## config.mk

```make
export PLATFORM = ihp-sg13g2
export DESIGN_NAME = sap1_controller
export DESIGN_NICKNAME = d
export VERILOG_FILES = /design/src/rtl/sap1_pkg.sv /design/src/rtl/sap1_ring_counter.sv /design/src/rtl/sap1_controller.sv
export SDC_FILE = /design/constraint.sdc
export NUM_CORES = 1
export LEC_CHECK = 0
export BUFFER_PORTS_ARGS = -buffer_cell sg13g2_buf_2
export CORE_UTILIZATION = 30
export CTS_CLUSTER_DIAMETER = 40
export DETAILED_ROUTE_END_ITERATION = 8
export GPL_TIMING_DRIVEN = 1
export HOLD_SLACK_MARGIN = 0.15
export PLACE_DENSITY = 0.57
export SETUP_SLACK_MARGIN = 0.2
export SYNTH_ARGS = -nofsm -noshare
export SYNTH_HDL_FRONTEND = slang
export SYNTH_HIERARCHICAL = 1
export SYNTH_SLANG_ARGS = --single-unit
```

## constraint.sdc

```tcl
create_clock -name clk -period 0.9 [get_ports clk]
set_input_delay 0.135 -clock clk [delete_from_list [all_inputs] [get_ports clk]]
set_output_delay 0.135 -clock clk [all_outputs]
set_load 0.01 [all_outputs]
```

## src/rtl/sap1_pkg.sv

```systemverilog
// +--------------------------------------------------------------------------+
// | sap1_pkg : shared opcodes, sequencer states and control word for SAP-1    |
// | Rev 1.0                                                                   |
// +--------------------------------------------------------------------------+
`default_nettype none
`timescale 1ns/1ps

package sap1_pkg;

   localparam logic [3:0] OP_LDA = 4'b0000;
   localparam logic [3:0] OP_ADD = 4'b0001;
   localparam logic [3:0] OP_SUB = 4'b0010;
   localparam logic [3:0] OP_OUT = 4'b1110;
   localparam logic [3:0] OP_HLT = 4'b1111;

   typedef enum logic [2:0] {
      T1   = 3'd0,
      T2   = 3'd1,
      T3   = 3'd2,
      T4   = 3'd3,
      T5   = 3'd4,
      T6   = 3'd5,
      HALT = 3'd6
   } t_state_e;

   // Field order matches the classic SAP-1 control word listing.
   typedef struct packed {
      logic cp;
      logic ep;
      logic lm_n;
      logic ce_n;
      logic li_n;
      logic ei_n;
      logic la_n;
      logic ea;
      logic su;
      logic eu;
      logic lb_n;
      logic lo_n;
   } ctrl_word_t;

   localparam ctrl_word_t CTRL_IDLE = '{
      cp: 1'b0, ep: 1'b0, lm_n: 1'b1, ce_n: 1'b1, li_n: 1'b1, ei_n: 1'b1,
      la_n: 1'b1, ea: 1'b0, su: 1'b0, eu: 1'b0, lb_n: 1'b1, lo_n: 1'b1
   };

endpackage

`default_nettype wire

```

## src/rtl/sap1_ring_counter.sv

```systemverilog
// +--------------------------------------------------------------------------+
// | sap1_ring_counter : T1..T6 ring sequencer with sticky HALT state         |
// | Rev 1.0                                                                   |
// +--------------------------------------------------------------------------+
`default_nettype none
`timescale 1ns/1ps

module sap1_ring_counter
   import sap1_pkg::*;
(
   input  logic       clk,
   input  logic       rst,
   input  logic       halt_req,
   output logic [2:0] state
);

   t_state_e state_q;

   always_ff @(posedge clk) begin
      if (rst) begin
         state_q <= T1;
      end else begin
         unique case (state_q)
            T1:      state_q <= T2;
            T2:      state_q <= T3;
            T3:      state_q <= T4;
            T4:      state_q <= halt_req ? HALT : T5;
            T5:      state_q <= T6;
            T6:      state_q <= T1;
            HALT:    state_q <= HALT;
            default: state_q <= T1;
         endcase
      end
   end

   assign state = state_q;

endmodule

`default_nettype wire

```

## src/rtl/sap1_controller.sv

```systemverilog
// +--------------------------------------------------------------------------+
// | sap1_controller : SAP-1 instruction register and control-word decoder    |
// | Rev 1.0                                                                   |
// +--------------------------------------------------------------------------+
`default_nettype none
`timescale 1ns/1ps

module sap1_controller
   import sap1_pkg::*;
(
   input  logic       clk,
   input  logic       rst,
   input  logic [7:0] W,
   output logic       Cp,
   output logic       Ep,
   output logic       Lm_barra,
   output logic       CE_barra,
   output logic       Li_barra,
   output logic       Ei_barra,
   output logic       La_barra,
   output logic       Ea,
   output logic       Su,
   output logic       Eu,
   output logic       Lb_barra,
   output logic       Lo_barra,
   output logic [3:0] ir_opcode,
   output logic [3:0] ir_operand,
   output logic       halted
);

   logic [7:0] ir_q;
   logic [2:0] state_raw;
   t_state_e   state;
   logic       halt_req;
   ctrl_word_t ctrl;
   ctrl_word_t ctrl_o;

   assign state    = t_state_e'(state_raw);
   assign halt_req = (state == T4) && (ir_q[7:4] == OP_HLT);

   sap1_ring_counter u_ring (
      .clk      (clk),
      .rst      (rst),
      .halt_req (halt_req),
      .state    (state_raw)
   );

   // IR only samples W during T3, so garbage on W elsewhere never reaches it.
   always_ff @(posedge clk) begin
      if (rst) begin
         ir_q <= 8'h00;
      end else if (state == T3) begin
         ir_q <= W;
      end
   end

   always_comb begin
      ctrl = CTRL_IDLE;
      unique case (state)
         T1: begin
            ctrl.ep   = 1'b1;
            ctrl.lm_n = 1'b0;
         end
         T2: ctrl.cp = 1'b1;
         T3: begin
            ctrl.ce_n = 1'b0;
            ctrl.li_n = 1'b0;
         end
         T4: begin
            if (ir_q[7:4] == OP_LDA || ir_q[7:4] == OP_ADD || ir_q[7:4] == OP_SUB) begin
               ctrl.lm_n = 1'b0;
               ctrl.ei_n = 1'b0;
            end else if (ir_q[7:4] == OP_OUT) begin
               ctrl.ea   = 1'b1;
               ctrl.lo_n = 1'b0;
            end
         end
         T5: begin
            if (ir_q[7:4] == OP_LDA) begin
               ctrl.ce_n = 1'b0;
               ctrl.la_n = 1'b0;
            end else if (ir_q[7:4] == OP_ADD || ir_q[7:4] == OP_SUB) begin
               ctrl.ce_n = 1'b0;
               ctrl.lb_n = 1'b0;
               ctrl.su   = (ir_q[7:4] == OP_SUB);
            end
         end
         T6: begin
            if (ir_q[7:4] == OP_ADD || ir_q[7:4] == OP_SUB) begin
               ctrl.eu   = 1'b1;
               ctrl.la_n = 1'b0;
               ctrl.su   = (ir_q[7:4] == OP_SUB);
            end
         end
         default: ctrl = CTRL_IDLE;
      endcase
   end

   // Reset overrides the decode so nothing pulses while rst is held.
   assign ctrl_o = rst ? CTRL_IDLE : ctrl;

   assign Cp         = ctrl_o.cp;
   assign Ep         = ctrl_o.ep;
   assign Lm_barra   = ctrl_o.lm_n;
   assign CE_barra   = ctrl_o.ce_n;
   assign Li_barra   = ctrl_o.li_n;
   assign Ei_barra   = ctrl_o.ei_n;
   assign La_barra   = ctrl_o.la_n;
   assign Ea         = ctrl_o.ea;
   assign Su         = ctrl_o.su;
   assign Eu         = ctrl_o.eu;
   assign Lb_barra   = ctrl_o.lb_n;
   assign Lo_barra   = ctrl_o.lo_n;
   assign ir_opcode  = ir_q[7:4];
   assign ir_operand = ir_q[3:0];
   assign halted     = !rst && (state == HALT);

endmodule

`default_nettype wire

```

# == Word-level counts from Yosys, hierarchy flattened ==
# Cells that the tools add are included.
# totals
ff_bits,11
latchBits,0
ramBits,0
romBits,0
out_inout_bits,21
word_cells,47
n_memories,0
# classes
addsub,0
multipliers,0
n_div,0
order_cmp,0
n_eq_ne,10
shift,0
muxes,27
bitwise,0
n_reduce_logical,8
# ops
op,count
$mux 1,19
$pmux 3 s6,1
$mux 12,1
$eq 3x3->1 const B,3
$eq 4x4->1 const B,2
$pmux 1 s2,4
$eq 3x2->1 const B,2
$eq 4x1->1 const B,1
$eq 4x2->1 const B,1
$logic_not 4->1,1
$mux 2,2
$eq 3x1->1 const B,1
$logic_not 3->1,1
$logic_or 1x1->1,3
$logic_and 1x1->1,2
$logic_not 1->1,1

# == Logic depth before layout (Yosys ltp) ==
# logic_depth
depth_word,6
mapped_depth,7
mapped_depth_nobuf,6

# == Modules after synthesis ==
# The synthesis kept the hierarchy.
# modules_own_cells
module,instances,cells_per_inst,area_each_um2,seq_area_each_um2
sap1_controller,1,75,1088.6,391.9
sap1_ring_counter,1,14,244.9,147.0

# == Worst setup path before layout ==
# Ideal clock, no wire load.
# synth_timing
path_type,flip-flop to flip-flop
from,register u_ring.state_q[0] (netlist: u_ring/state[0])
to,register u_ring.state_q[1] (netlist: u_ring/state[1])
setup_ps,123
t_arrival_ps,751
required_time_ps,777
setup_slack_ps,26
stages_incl_launch_ff,8
path_buffers,1
synth_period_minus_slack_ps,874
cell_sequence,dfrbpq_1 -> buf_8 -> nand2_1 -> or2_1 -> nor3_1 -> nand2b_1 -> a22oi_1 -> nor2_1
# synth_via
elab_chain_cells,4
elab_cells_between_ends,9
classes_between,eq/ne: 5; mux: 2; reduce/logical: 2
# synth_lines
element,line,source
start: declaration,sap1_ring_counter.sv:17,t_state_e state_q;
start signal: assignment,sap1_ring_counter.sv:27,T4: state_q <= halt_req ? HALT : T5;
$eq 3x2->1,sap1_controller.sv:39,assign halt_req = (state == T4) && (ir_q[7:4] == OP_HLT);
$logic_and 1x1->1,sap1_controller.sv:39,
net halt_req,sap1_controller.sv:34,logic halt_req;
$mux 2,sap1_ring_counter.sv:27,
$pmux 3 s6,sap1_ring_counter.sv:23,unique case (state_q)
# The timed path passes the listed nets, and every way through them passes these cells.
# A chain may end at the register's enable or synchronous reset.

# == Final worst setup path ==
# layout_timing
from,register ir_q[6]
to,output port Lb_barra
# layout_via
elab_chain_cells,6
elab_cells_between_ends,8
classes_between,eq/ne: 2; mux: 4; reduce/logical: 2
# layout_lines
element,line,source
start: declaration,sap1_controller.sv:31,logic [7:0] ir_q;
start signal: assignment,sap1_controller.sv:51,ir_q <= 8'h00;
start signal: assignment,sap1_controller.sv:53,ir_q <= W;
$eq 4x1->1 or $eq 4x2->1 (tied branches),sap1_controller.sv:82,end else if (ir_q[7:4] == OP_ADD || ir_q[7:4] == OP_SUB) begin
$logic_or 1x1->1,sap1_controller.sv:82,
$mux 1,sap1_controller.sv:82,
$mux 1 *,sap1_controller.sv:79,if (ir_q[7:4] == OP_LDA) begin
$mux 1 *,sap1_controller.sv:59,unique case (state)
$mux 12 *,sap1_controller.sv:100,assign ctrl_o = rst ? CTRL_IDLE : ctrl;
end: declaration,sap1_controller.sv:24,"output logic Lb_barra,"
# Mark *: on every way between the ends. The rest lies on a longest branch, timed or not.

==> run_results.csv <==
group,metric,value,unit
outcome,status,"finished with violations",
outcome,violations,"setup timing",
logic_synthesis,synth_warnings,4,
setup_path,critPathArrivalTime,920,ps
setup_path,crit_path_start,"ir_q[6]",
power,ir_drop,8.08,mV
global_routing,grtUsageTotal,0.0493,
logic_synthesis,synthFlopType,"dfrbpq_1",
setup_path,cp-start-kind,"flop",
clock_tree,cts_sinks,11,
detailed_routing,drc,0,
setup_path,r2r-start,"u_ring/state[1]",
setup_path,reg2reg_depth,7,
die,ios,31,
run,drv_cap,0,
global_routing,antenna_found_initial,0,
clock_tree,clk_pin_slew,60,ps
setup_path,crit_path_end,"Lb_barra",
detailed_routing,ant_nets,0,
logic_synthesis,netlist_top_cells_count,"dfrbpq_1 (11), o21ai_1 (11), a21oi_1 (10), nand3_1 (9), nor2_1 (6)",
die,n_tap_cell,0,
finish,final_cell_area,2220,um2
timing,drv_fanout,0,
detailed_routing,totalWireLength,3810,um
global_routing,grt_start_max_net_pins,9,
logic_synthesis,ys_seq_elements,11,
clock_tree,clk_latency,170,ps
timing,layout_setup_ws,-159,ps
logic_synthesis,mappedNetlistArea,1330,um2
finish,fin_util,0.521,
setup_path,worst-setup-path-type,"flop to output pin",
finish,fin_cells,171,
die,dieArea,10300,um2
die,die_w,102,um
logic_synthesis,ys_seq_area_frac,0.404,
setup_path,r2r-end,"ir_q[5]",
finish,areaGrowthSynthToFinish,66.4,%
placed_design,place.detailed.hpwl,2540,um
detailed_routing,num_vias,880,
finish,fin_nets,182,
timing,finalClockSkew,8.24,ps
timing,setup_viol,22,
logic_synthesis,yosysTopAreaCellShare,0.404,
setup_path,critPathRequiredTime,760,ps
detailed_routing,via_per_inst,5.15,
timing,layout_min_cycle_time,1060,ps
global_routing,grt_pass1_vias,904,
setup_path,rrSetupSlack,-60,ps
setup_path,path_max_fanout,5,
clock_tree,root_buffer,"buf_2",
die,die_h,102,um
placed_design,place_inst,136,
detailed_routing,firstDrtPassIters,4,
logic_synthesis,synth_top_area_cell,"dfrbpq_1",
power,power,1.16,mW
logic_synthesis,synth.area.top_cells,"dfrbpq_1 (40%), o21ai_1 (7.5%), buf_8 (7.1%), a21oi_1 (6.8%), nand3_1 (6.1%)",
global_routing,grt_pass1_wl,5550,um
clock_tree,cts_buffer_depth,2,
global_routing,grt_overflow,0,
power,leakage,143,nW
detailed_routing,first_iter_violations,59,
logic_synthesis,syn_area_per_cell,15.0,um2
die,start_util,0.313,
setup_path,cp-end-kind,"output pin",
logic_synthesis,synth_cell_type_count,27,
placed_design,dpl_cell_area,1700,um2
clock_tree,cts_tree,"done",
clock_tree,cts_buffers,3,
placed_design,portBuffers,30,
logic_synthesis,synthesis.instances,89,
die,core,4260,um2
timing,timing.fmax,944,MHz
timing,hold_slack,154,ps
timing,final-hold-violation-count,0,
power,p_per_area,522,nW/um2
clock_tree,cts_max_level,1,
worst_hold_path,min_path_type,"input port to flop",
timing,relSlewSlack,0.921,
placed_design,gp_congestion,0.512,
timing,worstMarginPinSlew,199,ps
timing,fin_crit_sh,1.18,
detailed_routing,routedWlPerCell,22.3,um
timing,rsz0062_at_grt,"yes",
timing,drv_slew,0,
die,num_rows,17,
finish,drive_above_1_share,0.439,
finish,antennaDiodeCount,0,
-- final cells by class --
type	instances	area [um2]
clock buffer	3	27.2
clock inverter	1	5.44
fill	254	2040
tie	11	79.8
inverter	3	18.1
multi-input combinational	68	738
sequential	11	552
timing repair buffer	74	798
-- state kept, by name, summed over array words and instances, names as in the netlist --
register,cells
ir_q,8
u_ring/state,3
-- worst max-delay path: stages, from the launching register on --
cell and delay (ps):
dfrbpq_2 210, or2_2 180, buf_1 100, nor3_2 100, nand2_1 70, buf_2 100
-- worst min path at each step --
stage | from | endpoint | slack [ps] | cells after the start
final | W[3] | ir_q[3] | 150 | 3
after CTS | W[3] | ir_q[3] | 150 | 3
after global routing | W[3] | ir_q[3] | 150 | 3
after floorplan | rst | u_ring/state[1] | 190 | 1
after global placement | ir_q[1] | ir_q[1] | 300 | 2
after detailed placement | ir_q[0] | ir_q[0] | 300 | 2
-- repair_timing --
| action | in CTS | in global routing |
|---|---|---|
| hold endpoints to repair | 7 | 0 |
| endpoints found under the setup margin | 26 | 27 |
| resized for setup | 19 | 12 |
| setup buffers | 13 | 11 |
| pin swaps | 13 | 7 |
| hold buffers | 7 | 0 |
-- metal layers --
layer	routed length [um]	GRT usage	up-vias
Metal2	2180	0.133	399
Metal5	0	0	-
Metal3	1580	0.0723	10
Metal4	50	0	0
Metal1	-	-	471
-- cell families after synthesis --
logic type,count (synthesis),synth area share
xor+xnor,2,0.0218
flops,11,0.404
compound gates,22,0.151
buf+inv,8,0.0898
other cells,2,0.0109
simple gates,44,0.322
-- placed cells by master (no fill, tap or decap), types with 4 or more instances in the layout --
master,n
buf_2,40
buf_1,22
o21ai_1,11
tiehi,11
a21oi_1,10
nand3_1,9
buf_8,8
dlygate4sd3_1,7
dfrbpq_2,7
nor3_2,5
dfrbpq_1,4
-- per-stage QoR --
step / setup TNS (ps) / setup WS (ps)
2_1_floorplan: 0 / 103
3_3_place_gp: 0 / 62.5
3_5_place_dp: 0 / 46.6
4_1_cts: -1110 / -128
5_1_grt: -3280 / -214
6_report: -1850 / -159
-- report_power, final --
| part | internal, mW | switching, mW |
|---|---|---|
| Sequential | 0.691 | 0.0169 |
| Clock | 0.0702 | 0.110 |
| Combinational | 0.149 | 0.120 |
| Total | 0.910 | 0.247 |
No activity file was read; power rests on OpenSTA's default activity.
